==> config.mk <==
export PLATFORM = ihp-sg13g2
export DESIGN_NAME = snn_spike_delay_bank_flat
export DESIGN_NICKNAME = d
export VERILOG_FILES = /design/src/rtl/snn_spike_delay_bank_if.sv /design/src/rtl/snn_spike_delay_bank.sv /design/src/flat_wrapper.sv
export SDC_FILE = /design/constraint.sdc
export NUM_CORES = 1
export LEC_CHECK = 0
export ABC_CLOCK_PERIOD_IN_PS = 2900
export BUFFER_PORTS_ARGS = -buffer_cell sg13g2_buf_2
export CELL_PAD_IN_SITES_DETAIL_PLACEMENT = 0
export CELL_PAD_IN_SITES_GLOBAL_PLACEMENT = 1
export CORE_MARGIN = 17
export CORE_UTILIZATION = 40
export CTS_CLUSTER_DIAMETER = 100
export DETAILED_ROUTE_END_ITERATION = 16
export GPL_TIMING_DRIVEN = 0
export PLACE_DENSITY_LB_ADDON = 0.08
export RECOVER_POWER = 25
export SETUP_SLACK_MARGIN = 0.15
export SYNTH_ARGS = -nofsm -noshare
export SYNTH_HDL_FRONTEND = slang
export SYNTH_SLANG_ARGS = --single-unit
==> constraint.sdc <==
create_clock -name clk -period 2.9 [get_ports clk]
set_input_delay 0.435 -clock clk [delete_from_list [all_inputs] [get_ports clk]]
set_output_delay 0.435 -clock clk [all_outputs]
set_load 0.1 [all_outputs]
==> src/rtl/snn_spike_delay_bank_if.sv <==
// Delay-configuration handshake (valid/ready) between a controller and snn_spike_delay_bank.
interface snn_spike_delay_bank_if #(
    parameter int unsigned N_CH      = 8,
    parameter int unsigned MAX_DELAY = 8
);
    localparam int unsigned DW = $clog2(MAX_DELAY);
    localparam int unsigned CW = (N_CH > 1) ? $clog2(N_CH) : 1;

    logic          cfg_valid;
    logic          cfg_ready;
    logic [CW-1:0] cfg_ch;
    logic [DW-1:0] cfg_delay;

    modport master (output cfg_valid, output cfg_ch, output cfg_delay, input cfg_ready);
    modport slave  (input cfg_valid, input cfg_ch, input cfg_delay, output cfg_ready);
endinterface

==> src/rtl/snn_spike_delay_bank.sv <==
// Per-channel programmable spike delay lines with config handshake, timed flush and
// an optional saturating output spike counter (enabled by macro SNN_SPIKE_COUNT_EN).
module snn_spike_delay_bank #(
    parameter int unsigned N_CH      = 8,
    parameter int unsigned MAX_DELAY = 8,
    parameter int unsigned CNT_W     = 8
) (
    input  logic                     clk,
    input  logic                     rst_n,
    input  logic                     ena,
    input  logic [N_CH-1:0]          spike_in,
    output logic [N_CH-1:0]          spike_out,
    input  logic                     flush,
    output logic [CNT_W-1:0]         spike_cnt,
    snn_spike_delay_bank_if.slave    cfg
);
    localparam int unsigned DW = $clog2(MAX_DELAY);
    localparam int unsigned CW = (N_CH > 1) ? $clog2(N_CH) : 1;
    localparam int unsigned LW = MAX_DELAY - 1;
    localparam logic [DW-1:0] DLY_MAX = DW'(MAX_DELAY - 1);

    typedef enum logic [1:0] {
        S_IDLE  = 2'd0,
        S_APPLY = 2'd1,
        S_FLUSH = 2'd2
    } state_e;

    state_e          state_q, state_d;
    logic [DW-1:0]   fcnt_q, fcnt_d;
    logic [CW-1:0]   ach_q, ach_d;
    logic [DW-1:0]   dly_q  [N_CH];
    logic [DW-1:0]   dly_d  [N_CH];
    logic [LW-1:0]   line_q [N_CH];
    logic [LW-1:0]   line_d [N_CH];
    logic [MAX_DELAY-1:0] tap_c [N_CH];
    logic [N_CH-1:0] spike_out_q, spike_out_d;
    logic            cfg_fire_c;
    logic            cfg_ch_ok_c;
    logic [DW-1:0]   cfg_dly_clamp_c;

    // Flush requests take priority: the bank refuses config in the same cycle.
    assign cfg.cfg_ready   = (state_q == S_IDLE) && !flush;
    assign cfg_fire_c      = cfg.cfg_valid && cfg.cfg_ready;
    assign cfg_ch_ok_c     = (32'(cfg.cfg_ch) < N_CH);
    assign cfg_dly_clamp_c = (cfg.cfg_delay > DLY_MAX) ? DLY_MAX : cfg.cfg_delay;

    // Tap 0 is the live input, tap j is the spike sampled j enabled edges ago.
    for (genvar g = 0; g < N_CH; g++) begin : g_tap
        assign tap_c[g] = {line_q[g], spike_in[g]};
    end

    always_ff @(posedge clk or negedge rst_n) begin
        if (!rst_n) begin
            state_q <= S_IDLE;
            fcnt_q  <= '0;
            ach_q   <= '0;
        end else begin
            state_q <= state_d;
            fcnt_q  <= fcnt_d;
            ach_q   <= ach_d;
        end
    end

    // Control FSM: flush counter runs on every edge regardless of ena.
    always_comb begin
        state_d = state_q;
        fcnt_d  = fcnt_q;
        ach_d   = ach_q;
        case (state_q)
            S_IDLE: begin
                if (flush) begin
                    state_d = S_FLUSH;
                    fcnt_d  = '0;
                end else if (cfg_fire_c) begin
                    state_d = S_APPLY;
                    ach_d   = cfg.cfg_ch;
                end
            end
            S_APPLY: begin
                if (flush) begin
                    state_d = S_FLUSH;
                    fcnt_d  = '0;
                end else begin
                    state_d = S_IDLE;
                end
            end
            S_FLUSH: begin
                if (flush) begin
                    fcnt_d = '0;
                end else if (fcnt_q == DLY_MAX) begin
                    state_d = S_IDLE;
                    fcnt_d  = '0;
                end else begin
                    fcnt_d = fcnt_q + DW'(1);
                end
            end
            default: begin
                state_d = S_IDLE;
                fcnt_d  = '0;
            end
        endcase
    end

    always_ff @(posedge clk or negedge rst_n) begin
        if (!rst_n) begin
            spike_out_q <= '0;
            for (int c = 0; c < N_CH; c++) begin
                line_q[c] <= '0;
                dly_q[c]  <= '0;
            end
        end else begin
            spike_out_q <= spike_out_d;
            for (int c = 0; c < N_CH; c++) begin
                line_q[c] <= line_d[c];
                dly_q[c]  <= dly_d[c];
            end
        end
    end

    // Datapath: shift, tap select, and the per-state clears.
    always_comb begin
        spike_out_d = '0;
        for (int c = 0; c < N_CH; c++) begin
            line_d[c] = line_q[c];
            dly_d[c]  = dly_q[c];
        end
        if (cfg_fire_c && cfg_ch_ok_c) begin
            dly_d[cfg.cfg_ch] = cfg_dly_clamp_c;
        end
        for (int c = 0; c < N_CH; c++) begin
            if (state_q == S_FLUSH) begin
                line_d[c] = '0;
            end else begin
                if (ena) begin
                    line_d[c]      = LW'({line_q[c], spike_in[c]});
                    spike_out_d[c] = tap_c[c][dly_q[c]];
                end
                if ((state_q == S_APPLY) && (ach_q == CW'(c))) begin
                    line_d[c]      = '0;
                    spike_out_d[c] = 1'b0;
                end
            end
        end
    end

    assign spike_out = spike_out_q;

`ifdef SNN_SPIKE_COUNT_EN
    localparam int unsigned PW = $clog2(N_CH + 1);
    localparam int unsigned SW = ((CNT_W > PW) ? CNT_W : PW) + 1;
    localparam logic [CNT_W-1:0] CNT_MAX = {CNT_W{1'b1}};

    logic [CNT_W-1:0] cnt_q, cnt_d;
    logic [PW-1:0]    pop_c;
    logic [SW-1:0]    sum_c;

    always_comb begin
        pop_c = '0;
        for (int i = 0; i < N_CH; i++) begin
            pop_c = pop_c + PW'(spike_out_q[i]);
        end
    end

    // Saturating accumulate of the registered output; FLUSH clears it.
    always_comb begin
        sum_c = SW'(cnt_q) + SW'(pop_c);
        cnt_d = (sum_c > SW'(CNT_MAX)) ? CNT_MAX : CNT_W'(sum_c);
        if (state_q == S_FLUSH) begin
            cnt_d = '0;
        end
    end

    always_ff @(posedge clk or negedge rst_n) begin
        if (!rst_n) begin
            cnt_q <= '0;
        end else begin
            cnt_q <= cnt_d;
        end
    end

    assign spike_cnt = cnt_q;
`else
    assign spike_cnt = '0;
`endif

endmodule
==> src/flat_wrapper.sv <==
// flat-port wrapper written by rule: the top's interface ports become plain ports
module snn_spike_delay_bank_flat 
#(
    parameter int unsigned N_CH      = 8,
    parameter int unsigned MAX_DELAY = 8,
    parameter int unsigned CNT_W     = 8
)
  (clk, rst_n, ena, spike_in, spike_out, flush, spike_cnt, cfg_cfg_valid, cfg_cfg_ch, cfg_cfg_delay, cfg_cfg_ready);
  snn_spike_delay_bank_if #(.N_CH(N_CH), .MAX_DELAY(MAX_DELAY)) cfg_i ();
  input  logic clk;
  input  logic rst_n;
  input  logic ena;
  input  logic [N_CH-1:0] spike_in;
  output logic [N_CH-1:0] spike_out;
  input  logic flush;
  output logic [CNT_W-1:0] spike_cnt;
  input wire logic [$bits(cfg_i.cfg_valid)-1:0] cfg_cfg_valid;
  input wire logic [$bits(cfg_i.cfg_ch)-1:0] cfg_cfg_ch;
  input wire logic [$bits(cfg_i.cfg_delay)-1:0] cfg_cfg_delay;
  output wire logic [$bits(cfg_i.cfg_ready)-1:0] cfg_cfg_ready;
  assign cfg_i.cfg_valid = cfg_cfg_valid;
  assign cfg_i.cfg_ch = cfg_cfg_ch;
  assign cfg_i.cfg_delay = cfg_cfg_delay;
  assign cfg_cfg_ready = cfg_i.cfg_ready;
  snn_spike_delay_bank #(.N_CH(N_CH), .MAX_DELAY(MAX_DELAY), .CNT_W(CNT_W)) u_core (.clk(clk), .rst_n(rst_n), .ena(ena), .spike_in(spike_in), .spike_out(spike_out), .flush(flush), .spike_cnt(spike_cnt), .cfg(cfg_i));
endmodule
---- Word-level counts from Yosys, hierarchy flattened ----
Index checks and enable logic that the tools add are counted.
storage, ports and cells
  register bits after elaboration ......... 96
  output and inout port bits .............. 17
  logic and storage cells ................. 149
cells by class
  add/subtract/negate cells ............... 1
  magnitude comparators ................... 10
  equal/unequal tests ..................... 14
  multiplexer cells ....................... 77
  bitwise gates (word level) .............. 2
  reduce and logical (&&, ||, !) cells .... 25
operator list
  cell                   count
  $mux W7                24
  $lt A3 B4 Y1 const B   8
  $mux W1                32
  $bmux W1 S3            8
  $bwmux W24             1
  $reduce_bool A3 Y1     8
  $eq A3 B3 Y1 const B   5
  $mux W3                4
  $logic_and A1 B1 Y1    11
  $mux W2                5
  $demux W3 S3           1
  $eq A3 B2 Y1 const B   2
  $pmux W2 S3            1
  $pmux W3 S2            1
  $reduce_and A3 Y1      2
  $ge A4 B4 Y1 const B   1
  $lt A4 B1 Y1 const B   1
  $ne A2 B1 Y1 const B   2
  $not A3 Y4             1
  $add A3 B1 Y3 const B  1
  $eq A3 B1 Y1 const B   1
  $logic_not A3 Y1       1
  $ne A3 B2 Y1 const B   1
  $eq A2 B1 Y1 const B   1
  other kinds (6)        6

---- Longest topological paths before layout ----
Gate-level depths: netlist of the first run.
  depth after elaboration ................. 6
  gate-level depth with buffers ........... 6
  depth with buffers taken out ............ 5

---- Worst setup path after synthesis of the first run ----
Ideal clock, no wire load.
  kind .................................... input -> output
  start ................................... input port flush
  end ..................................... output port cfg_cfg_ready
  data arrival time ....................... 1353 ps
  data required time ...................... 2465 ps
  slack ................................... 1112 ps
  cell stages on the path ................. 1
  path buffers ............................ 0
  cell sequence ........................... nor3_1
on the way
  word-level cells in the longest chain between the ends .. 2
ends and longest elaborated chain
  item                 RTL line                    RTL
  from (decl)          flat_wrapper.sv:15          input logic flush;
  $logic_not A1 Y1     snn_spike_delay_bank.sv:42  assign cfg.cfg_ready = (state_q == S_IDLE) && !flush;
  $logic_and A1 B1 Y1  snn_spike_delay_bank.sv:42
  to (decl)            flat_wrapper.sv:20          output wire logic [$bits(cfg_i.cfg_ready)-1:0] cfg_cfg_ready;
No other way between the ends.

---- Final worst setup path of the first run ----
  start ................................... register u_core.state_q[1]
  end ..................................... register u_core.dly_q[1] in the netlist's numbering
on the way
  word-level cells in the longest chain between the ends .. 3
ends and longest elaborated chain
  item                             RTL line                     RTL
  from (decl)                      snn_spike_delay_bank.sv:28   state_e state_q, state_d;
  from (signal assigned)           snn_spike_delay_bank.sv:58   state_q <= state_d;
  $logic_not A2 Y1                 snn_spike_delay_bank.sv:42
  $logic_and A1 B1 Y1              snn_spike_delay_bank.sv:42
  $logic_and A1 B1 Y1              snn_spike_delay_bank.sv:43   assign cfg_fire_c = cfg.cfg_valid && cfg.cfg_ready;
  to (signal, indexed assignment)  snn_spike_delay_bank.sv:115  dly_q[c] <= dly_d[c];
  to (decl)                        snn_spike_delay_bank.sv:31   logic [DW-1:0] dly_q [N_CH];
No other way between the ends.
A chain may end at the register's enable or synchronous reset.

==> results by group, run 1 <==
Status
  • Outcome: finished with violations
  • Failing checks: max-fanout violations

Final layout
  • Layout area overhead: 14.5%
  • Diode count: 0
  • Fill count: 1,230
  • Share of cells above drive strength 1: 8.55%
  • Nets: 594
  • Final Cell Area: 9890 um^2

Pwr
  • VDD IR max: 2.05 mV
  • Pwr Total: 3.22 mW
  • Power density over cell area: 326 nW/um^2
  • Pleak: 749 nW

CTS
  • Clock transition at path regs: 0.03 ns
  • CTS tree: built
  • Resized Gates After CTS: 0
  • # hold bufs at CTS: 0
  • TritonCTS Buffers: 17
  • CTS H-Tree Depth: 4
  • Sink Count: 96
  • Root Buffer: buf_8
  • Clk Latency, worst-skew pair: 0.30 ns
  • Setup Buffers After CTS: 0
  • Maximum clock insertion buffer count: 2

Routing
  • Post-route ant nets: 0
  • Drt total wl: 15,600 um
  • DRT iter0 DRCs: 140
  • Vias post-DR: 3,483
  • Remaining DRCs: 0
  • Wire length per cell: 27.2 um
  • First-pass iteration count of the detailed router: 4
  • Avg Vias per Cell: 6.08

Floorplan
  • Core ar.: 21,000 um^2
  • Die area: 32,700 um^2
  • Die Width: 181 um
  • Num ports: 36
  • Tap cells: 0
  • Initial core utilization: 41.1%
  • Die height: 181 um
  • Row Count: 38

Logic synthesis
  • Largest area contributor in the netlist: dfrbpq_1
  • Synth top area share: 54.4%
  • Most common cell in the netlist: dfrbpq_1
  • Post-synthesis cell type count: 25
  • Synth area leaders: dfrbpq_1 54%, mux2_1 10%, a21oi_1 6.4%
  • Post-synthesis sequential area ratio: 54.4%
  • Primary FF master, synth: dfrbpq_1
  • Number of synthesized register bits: 96
  • Synth Cell Area: 8640 um^2
  • Synth warn: 1
  • Commonest cells post-synth: 96 x dfrbpq_1, 61 x a21oi_1, 60 x nor2_1
  • Synth Instances: 492
  • Mean area per synthesized cell: 17.6 um^2

Critical path
  • Critical Path Fanout Max: 8
  • Worst reg2reg startpoint: u_core.state_q[1]
  • Worst Setup SP: u_core.state_q[1]
  • Worst EP required: 3.08 ns
  • Crit path DAT: 1.90 ns
  • Worst Setup End Kind: register
  • Setup Crit Path Kind: register to register
  • Worst setup SP type: register

Global routing
  • Tot GR Track Use: 6.85%
  • First-pass GRT wire length: 25,200 um
  • Largest net degree at the start of global routing: 17
  • Vias in the first global route: 3,792
  • Grt ovf: 0
  • Initial antenna violation count: 0

Timing
  • Slew HR: 86.0%
  • Peak Freq: 0.582 GHz
  • Endpoints failing setup: 0
  • Final min period: 1.72 ns
  • Tcrit/Tclk final: 59.2%
  • RSZ-0062 raised after global routing: no
  • Hold slack: 0.296 ns
  • Clk_skew: 0.00216 ns
  • Max Slew Vio Count: 0
  • Worst Max-Slew Pin Slew: 0.351 ns
  • Setup TNS: 0 ns
  • Max-fanout violation count: 1
  • Fin. Hold Viols: 0

Min path
  • Hold path start: flush
  • Worst hold-check path type: input port to register

Place
  • GP Congestion: 0.486
  • Post-DP Area: 9140 um^2
  • Port bufs: 22
  • Dpl hpwl: 11,600 um

Flow run
  • Max cap viols: 0
routing by layer:
metal   wire [um]  track usage, %  part of all wire (%)
Metal5          0               0                     0
Metal3       7350            11.3                    47
Metal4         52               0                  0.33
Metal2       8210            16.8                    53
through the flow:
step	std cells	util, %	setup WS (ns)
detailed placement	556	43.5	1.18
CTS	573	47.0	1.33
finish	573	47.0	1.18
global placement	521	42.3	0.977
floorplan	499	-	1.11
global route	573	47.0	1.08
cells in the final DEF, fill, tap and decap left out:
| cell type | count |
|---|---|
| a21oi_1 | 61 |
| a22oi_1 | 1 |
| buf_1 | 78 |
| buf_16 | 16 |
| buf_2 | 21 |
| buf_8 | 4 |
| dfrbpq_1 | 96 |
| dlygate4sd2_1 | 1 |
| inv_1 | 11 |
| inv_2 | 2 |
| inv_8 | 1 |
| mux2_1 | 49 |
| mux2_2 | 1 |
| nand2_1 | 21 |
| nand2b_1 | 21 |
| nand3_1 | 1 |
| nand3b_1 | 1 |
| nand4_1 | 12 |
| nor2_1 | 60 |
| nor2b_1 | 58 |
| nor3_1 | 17 |
| nor4_1 | 8 |
| nor4_2 | 4 |
| o21ai_1 | 18 |
| or2_1 | 1 |
| or4_1 | 1 |
| tielo | 8 |
worst paths after layout:
path | endpoint | slack, ns | cells past startpoint
max in group asynchronous | u_core.line_q[26] | 1.78 | 4
worst max register to register | u_core.dly_q[1] | 1.18 | 8
worst min-delay path | u_core.fcnt_q[1] | 0.30 | 2
worst min register to register | u_core.line_q[39] | 0.31 | 2
min in group asynchronous | u_core.line_q[52] | 0.50 | 2
worst max-delay path | u_core.dly_q[1] | 1.18 | 8
registers in the layout (all words and copies together), names as in the netlist:
| signal | flops |
|---|---|
| u_core.ach_q | 3 |
| u_core.dly_q | 24 |
| u_core.fcnt_q | 3 |
| u_core.line_q | 56 |
| u_core.spike_out | 8 |
| u_core.state_q | 2 |
logic make-up (layout without fill, tap and decap cells):
| group | after synthesis | count (layout) | synth area share (%) |
|---|---|---|---|
| AO/OA/AOI/OAI | 80 | 80 | 8.42 |
| buffers and inverters | 60 | 134 | 5.59 |
| flip-flops | 96 | 96 | 54.4 |
| multiplexers | 50 | 50 | 10.5 |
| other | 1 | 8 | 0.0840 |
| AND/OR/NAND/NOR | 205 | 205 | 20.9 |
critical path: stages (launching register included):
cell and delay, ns:
dfrbpq_1 0.16, dlygate4sd2_1 0.21, buf_1 0.13, or4_1 0.23
buf_8 0.09, buf_1 0.20, inv_8 0.05, nand4_1 0.32
mux2_1 0.21
final cells by class:
class / instances / area [um^2] / area share (%)
Buffer: 46 / 390 / 3.94
Timing Repair Buffer: 57 / 452 / 4.57
Clock buffer: 17 / 749 / 7.58
Inverter: 14 / 92.5 / 0.936
Multi-Input combinational cell: 335 / 3450 / 34.8
Tie cell: 8 / 58.1 / 0.587
Sequential cell: 96 / 4700 / 47.6
report_power, final:
group,total [mW],switching [mW],internal [mW]
clock network,1.22,0.392,0.825
logic,0.164,0.106,0.0578
registers,1.84,0.0155,1.83
No activity file was read; power rests on OpenSTA's default activity.
==> inputs of run 2 (changes only) <==
Settings changed: ABC_CLOCK_PERIOD_IN_PS 2900 to 1700.
Clock period 2.9 ns to 1.7 ns, I/O delays scaled along.
==> run 2 against run 1 <==
The run still ends with max-fanout violations unresolved. Final area increased by 0.77%. Sequential share of layout area down 0.36 points. Global-route usage is essentially flat. Non-clock buffer count increased by 6. Utilization is 0.36 points higher. Via count rose by 0.52%. Wire length rose by 0.44%. Combinational power up 70%. Clock-buffer cell count is the same. Critical path depth did not move. Clock power up 70%. Highest routed layer unchanged.
==> results by group, run 2 (same netlist as run 1, synthesis figures left out) <==
Final layout
  • Post-route insts no fill: 579 (+1.0%)
  • Nets: 600 (+1.0%)
  • Largest reg by FF count: u_core.line_q
  • Most common cell after layout, fill and taps aside: dfrbpq_1
  • Max reg flops: 56 (unchanged)
  • Share of cells above drive strength 1: 9.67% (+1.1 points)
  • Diode count: 0 (unchanged)
  • Commonest cells after routing, fill and taps aside: 96 x dfrbpq_1, 78 x buf_1, 61 x a21oi_1
  • Fin util: 47.4% (+0.36 points)
  • Layout area overhead: 15.4%

Timing
  • Setup TNS: 0 ns (unchanged)
  • Endpoints failing setup: 0 (unchanged)
  • Fin. Hold Viols: 0 (unchanged)
  • Tcrit/Tclk final: 86.9% (+28 points)
  • Max-fanout violation count: 1 (unchanged)
  • Slew HR: 88.9% (+2.9 points)
  • Worst Max-Slew Pin Slew: 0.279 ns (-0.0721 ns)
  • Clk_skew: 0.00194 ns (-0.000221 ns)
  • Peak Freq: 0.677 GHz (+16%)
  • RSZ-0062 raised after global routing: no
  • Final min period: 1.48 ns (-0.240 ns)
  • Max Slew Vio Count: 0 (unchanged)

CTS
  • Clk Latency, worst-skew pair: 0.30 ns (about the same)
  • Clock transition at path regs: 0.03 ns (about the same)
  • Sink Count: 96 (unchanged)
  • CTS H-Tree Depth: 4 (unchanged)
  • TritonCTS Buffers: 17 (unchanged)
  • Resized Gates After CTS: 0 (unchanged)
  • CTS tree: built
  • Maximum clock insertion buffer count: 2 (unchanged)
  • Root Buffer: buf_8

Floorplan
  • Die Width: 181 um (unchanged)
  • Tap cells: 0 (unchanged)
  • Row Count: 38 (unchanged)
  • Core ar.: 21,000 um^2 (unchanged)
  • Initial core utilization: 41.1% (unchanged)
  • Num ports: 36 (unchanged)
  • Die height: 181 um (unchanged)
  • Die area: 32,700 um^2 (unchanged)

Place
  • Dpl hpwl: 11,600 um (unchanged)
  • Port bufs: 22 (unchanged)
  • GP Congestion: 0.486 (unchanged)
  • Placed Instances: 556 (unchanged)

Routing
  • Remaining DRCs: 0 (unchanged)
  • Drt total wl: 15,700 um (+0.44%)
  • WL Metal3: 7360 um (+0.11%)
  • Vias post-DR: 3,501 (+0.52%)
  • Post-route ant nets: 0 (unchanged)
  • DRT iter0 DRCs: 122 (-13%)
  • Avg Vias per Cell: 6.05 (-0.52%)
  • Metal2 wire length: 8280 um (+0.83%)
  • Wire length per cell: 27.1 um (-0.60%)
  • First-pass iteration count of the detailed router: 4 (unchanged)
  • Metal4 wire len: 46 um (-12%)

Critical path
  • Reg2reg path depth: 8 (unchanged)
  • Worst reg2reg startpoint: u_core.state_q[1]
  • Worst setup SP type: register
  • Setup Crit Path Kind: register to register
  • Worst EP required: 1.88 ns (-1.20 ns)
  • Critical Path Fanout Max: 8 (unchanged)
  • Worst Setup End Kind: register
  • Crit path DAT: 1.66 ns (-0.24 ns)
  • Reg-to-reg slack, setup: 0.22 ns (-0.96 ns)
  • R2r endpoint: u_core.dly_q[5]

Global routing
  • Largest net degree at the start of global routing: 17 (unchanged)
  • Grt ovf: 0 (unchanged)
  • Vias in the first global route: 3,798 (+0.16%)
  • Initial antenna violation count: 0 (unchanged)
  • First-pass GRT wire length: 25,200 um (about the same)
  • Tot GR Track Use: 6.85% (about the same)

Pwr
  • Int Pwr: 4.62 mW (+71%)
  • Combinational fraction of design power: 5.1% (about the same)
  • VDD IR max: 16.4 mV (+700%)
  • Clock power share: 37.8% (about the same)
  • Pwr Total: 5.50 mW (+71%)
  • Flop pwr share: 57.1% (about the same)
  • Power density over cell area: 552 nW/um^2 (+69%)
  • Sw Pwr: 0.875 mW (+71%)
  • Switching share of power: 15.9% (about the same)
  • Pleak: 745 nW (-0.41%)

Min path
  • Hold path start: flush
  • Worst hold-check path type: input port to register
  • Cells on Worst Hold Path: 2 (unchanged)
  • Hold Path End: u_core.fcnt_q[1]

Status
  • Outcome: finished with violations
  • Failing checks: max-fanout violations

Flow run
  • Max cap viols: 0 (unchanged)
-- run 2: cell count changes in the layout (fill, tap and decap cells not counted), sizes merged --
cell / change
buf: +7
dlygate4sd2: -1
-- run 2: cell type report --
cell class	instances	area, um^2
flip-flops and latches	96	4700
repair buffers	63	528
multi-input cells	335	3450
fillers	1225	11100
plain buffers	46	390
clock buffers	17	749
tie cells	8	58.1
inverters	14	92.5
-- run 2: power by group through the flow --
stage / combinational [mW] / clock (mW) / sequential [mW]
4_1_cts: 0.282 / 2.11 / 3.14
5_1_grt: 0.312 / 2.19 / 3.15
6_report: 0.279 / 2.08 / 3.14
3_3_place_gp: 0.258 / 0 / 3.17
3_5_place_dp: 0.281 / 0 / 3.17
2_1_floorplan: 0.173 / 0 / 3.17
-- run 2: critical path, stage by stage (launching register included) --
cell and delay [ns]:
dfrbpq_1 0.17, buf_4 0.07, buf_1 0.12, or4_1 0.23
buf_8 0.09, buf_1 0.20, nor4_2 0.18, buf_2 0.13
mux2_1 0.16
-- run 2: repair_timing --
item,4_1_cts,5_1_grt
hold buffers,0,0
pin swaps,0,2
setup endpoints to repair,3,15
endpoints found under the hold margin,0,0
setup buffers,1,5
-- run 2: per-layer routing --
metal | share of wire, % | GRT usage [%]
Metal5 | 0 | 0
Metal4 | 0.29 | 0
Metal3 | 47 | 11.3
Metal2 | 53 | 16.8
-- run 2: worst max path at each step --
stage / from / endpoint / slack [ns] / cells after the start
after floorplan: u_core.state_q[0] / cfg_cfg_ready / 0.26 / 2
after global placement: rst_n / u_core.line_q[23] / -0.04 / 1
after detailed placement: u_core.state_q[1] / u_core.dly_q[1] / 0.13 / 8
after CTS: u_core.state_q[1] / u_core.dly_q[8] / 0.17 / 8
after global routing: u_core.state_q[1] / u_core.dly_q[3] / 0.14 / 8
final: u_core.state_q[1] / u_core.dly_q[5] / 0.22 / 8
-- run 2: per-stage QoR --
stage	setup slack, ns	area, um^2	hold WS (ns)
final	0.223	9970	0.115
after global routing	0.144	9970	0.113
after CTS	0.168	9910	0.107
after detailed placement	0.125	9140	0.304
after global placement	-0.0432	8890	0.300
after floorplan	0.257	8690	0.288
==> inputs of run 3 (changes only) <==
Settings changed: ABC_CLOCK_PERIOD_IN_PS 1700 to 1800.
Clock period 1.7 ns to 1.8 ns, I/O delays scaled along.
==> run 3 against run 2 <==
The flow still finishes with violations (max-fanout violations). Cell count is 0.86% lower. Sequential share of layout area is 0.29 points higher. Largest cell class unchanged. Combinational power is 5% lower. Wire length is 0.54% lower. Clock skew hardly changed. First-iteration DRC count is 18% higher. Critical endpoint is now u_core.dly_q[8]. Final area is 0.62% lower. Worst setup slack better by 0.042 ns. Via count is 0.34% lower. Critical path depth stayed put. Sequential cell count stayed put. Clock power is 6% lower. Largest power group unchanged.
==> results by group, run 3 (same netlist as run 1, synthesis figures left out) <==
Routing
  • Metal2 wire length: 8170 um (-1.3%)
  • First-pass iteration count of the detailed router: 4 (unchanged)
  • Post-route ant nets: 0 (unchanged)
  • DRT iter0 DRCs: 144 (+18%)
  • Drt total wl: 15,600 um (-0.54%)
  • Wire length per cell: 27.2 um (+0.33%)
  • Vias post-DR: 3,489 (-0.34%)
  • WL Metal3: 7340 um (-0.22%)
  • Avg Vias per Cell: 6.08 (+0.53%)
  • Remaining DRCs: 0 (unchanged)
  • Metal4 wire len: 82 um (+78%)

Pwr
  • Pleak: 748 nW (+0.31%)
  • VDD IR max: 7.13 mV (-56%)
  • Power density over cell area: 524 nW/um^2 (-5.0%)

Timing
  • Worst Max-Slew Pin Slew: 0.303 ns (+0.0236 ns)
  • Endpoints failing setup: 0 (unchanged)
  • Slew HR: 87.9% (-0.94 points)
  • Peak Freq: 0.652 GHz (-3.8%)
  • Setup TNS: 0 ns (unchanged)
  • RSZ-0062 raised after global routing: no
  • Max Slew Vio Count: 0 (unchanged)
  • Hold slack: 0.129 ns (+0.0143 ns)
  • Max-fanout violation count: 1 (unchanged)
  • Final min period: 1.53 ns (+0.0578 ns)
  • Fin. Hold Viols: 0 (unchanged)
  • Tcrit/Tclk final: 85.2% (-1.6 points)
  • Clk_skew: 0.00216 ns (+0.000221 ns)

Min path
  • Cells on Worst Hold Path: 2 (unchanged)
  • Worst hold-check path type: input port to register
  • Hold path start: flush
  • Hold Path End: u_core.fcnt_q[0]

CTS
  • Sink Count: 96 (unchanged)
  • TritonCTS Buffers: 17 (unchanged)
  • Root Buffer: buf_8
  • CTS tree: built
  • Resized Gates After CTS: 0 (unchanged)
  • # hold bufs at CTS: 0 (unchanged)
  • CTS H-Tree Depth: 4 (unchanged)
  • Maximum clock insertion buffer count: 2 (unchanged)
  • Clock transition at path regs: 0.03 ns (about the same)
  • Clk Latency, worst-skew pair: 0.30 ns (about the same)

Global routing
  • Largest net degree at the start of global routing: 17 (unchanged)
  • First-pass GRT wire length: 25,200 um (about the same)
  • Initial antenna violation count: 0 (unchanged)
  • Tot GR Track Use: 6.85% (about the same)
  • Grt ovf: 0 (unchanged)
  • Vias in the first global route: 3,792 (-0.16%)

Place
  • GP Congestion: 0.486 (unchanged)
  • Dpl hpwl: 11,600 um (unchanged)
  • Post-DP Area: 9140 um^2 (unchanged)
  • Placed Instances: 556 (unchanged)
  • Port bufs: 22 (unchanged)

Floorplan
  • Num ports: 36 (unchanged)
  • Die Width: 181 um (unchanged)
  • Die height: 181 um (unchanged)
  • Initial core utilization: 41.1% (unchanged)
  • Tap cells: 0 (unchanged)
  • Die area: 32,700 um^2 (unchanged)
  • Core ar.: 21,000 um^2 (unchanged)
  • Row Count: 38 (unchanged)

Critical path
  • Critical Path Fanout Max: 8 (unchanged)
  • Crit path cell chain: buf_4 > buf_1 > or4_1 > buf_8 > buf_1 > inv_8 > nand4_1 > mux2_1
  • Crit-path leading delay family: buffers and inverters
  • R2r endpoint: u_core.dly_q[8]
  • Crit path DAT: 1.72 ns (+0.06 ns)
  • Slowest cell on the critical path: nand4_1
  • Worst EP required: 1.98 ns (+0.10 ns)
  • Reg-to-reg slack, setup: 0.27 ns (+0.04 ns)
  • Reg2reg path depth: 8 (unchanged)
  • Worst reg2reg startpoint: u_core.state_q[1]
  • WP buf/inv: 5 (unchanged)
  • CP max stage delay: 0.28 ns (+0.05 ns)
  • Worst Setup End Kind: register
  • Setup Crit Path Kind: register to register
  • Crit-path most repeated cell: buf_1
  • Worst setup SP type: register

Final layout
  • Diode count: 0 (unchanged)
  • Nets: 595 (-0.83%)
  • Max reg flops: 56 (unchanged)
  • Post-route insts no fill: 574 (-0.86%)
  • Commonest cells after routing, fill and taps aside: 96 x dfrbpq_1, 78 x buf_1, 61 x a21oi_1
  • Final Cell Area: 9900 um^2 (-0.62%)
  • Most common cell after layout, fill and taps aside: dfrbpq_1
  • Largest reg by FF count: u_core.line_q
  • Share of cells above drive strength 1: 8.89% (-0.79 points)
  • Layout area overhead: 14.7%

Status
  • Failing checks: max-fanout violations
  • Outcome: finished with violations

Flow run
  • Max cap viols: 0 (unchanged)
run 3: changes by cell type in the layout (fill, tap and decap cells not counted), sizes merged:
cell	previous run	this run
buf	126	121
run 3: area by class of cell:
cell class / count / area [um^2]
timing repair buffer: 58 / 466
sequential: 96 / 4700
fill: 1230 / 11100
inverter: 14 / 92.5
tie: 8 / 58.1
buffer: 46 / 390
multi-input combinational: 335 / 3450
clock buffer: 17 / 749
run 3: how the worst max path moves through the flow:
stage | from | cells after the start | end
floorplan | flush | 1 | cfg_cfg_ready
detailed placement | u_core.state_q[1] | 8 | u_core.dly_q[1]
CTS | u_core.state_q[1] | 8 | u_core.dly_q[1]
global route | u_core.state_q[1] | 8 | u_core.dly_q[8]
global placement | rst_n | 1 | u_core.line_q[23]
finish | u_core.state_q[1] | 8 | u_core.dly_q[8]
run 3: metal layers:
metal | global-route usage [%] | vias to the layer above | share of wire, %
Metal5 | 0 | - | 0
Metal3 | 11.3 | 15 | 47
Metal2 | 16.8 | 1588 | 52
Metal1 | - | 1886 | -
Metal4 | 0 | 0 | 0.53
run 3: timing repair:
| item | 4_1_cts | 5_1_grt |
|---|---|---|
| setup buffers | 0 | 1 |
| endpoints found under the setup margin | 0 | 3 |
| hold endpoints to repair | 0 | 0 |
run 3: where the power goes:
group,switching (mW),internal (mW)
sequential,0.0250,2.94
clock,0.631,1.33
combinational,0.170,0.0932
run 3: metrics by stage:
| stage | setup WS, ns | util, % | power, mW |
|---|---|---|---|
| detailed placement | 0.225 | 43.5 | 3.26 |
| finish | 0.266 | 47.1 | 5.19 |
| floorplan | 0.342 | - | 3.15 |
| global route | 0.173 | 47.1 | 5.34 |
| CTS | 0.227 | 47.0 | 5.22 |
| global placement | 0.0418 | 42.3 | 3.24 |
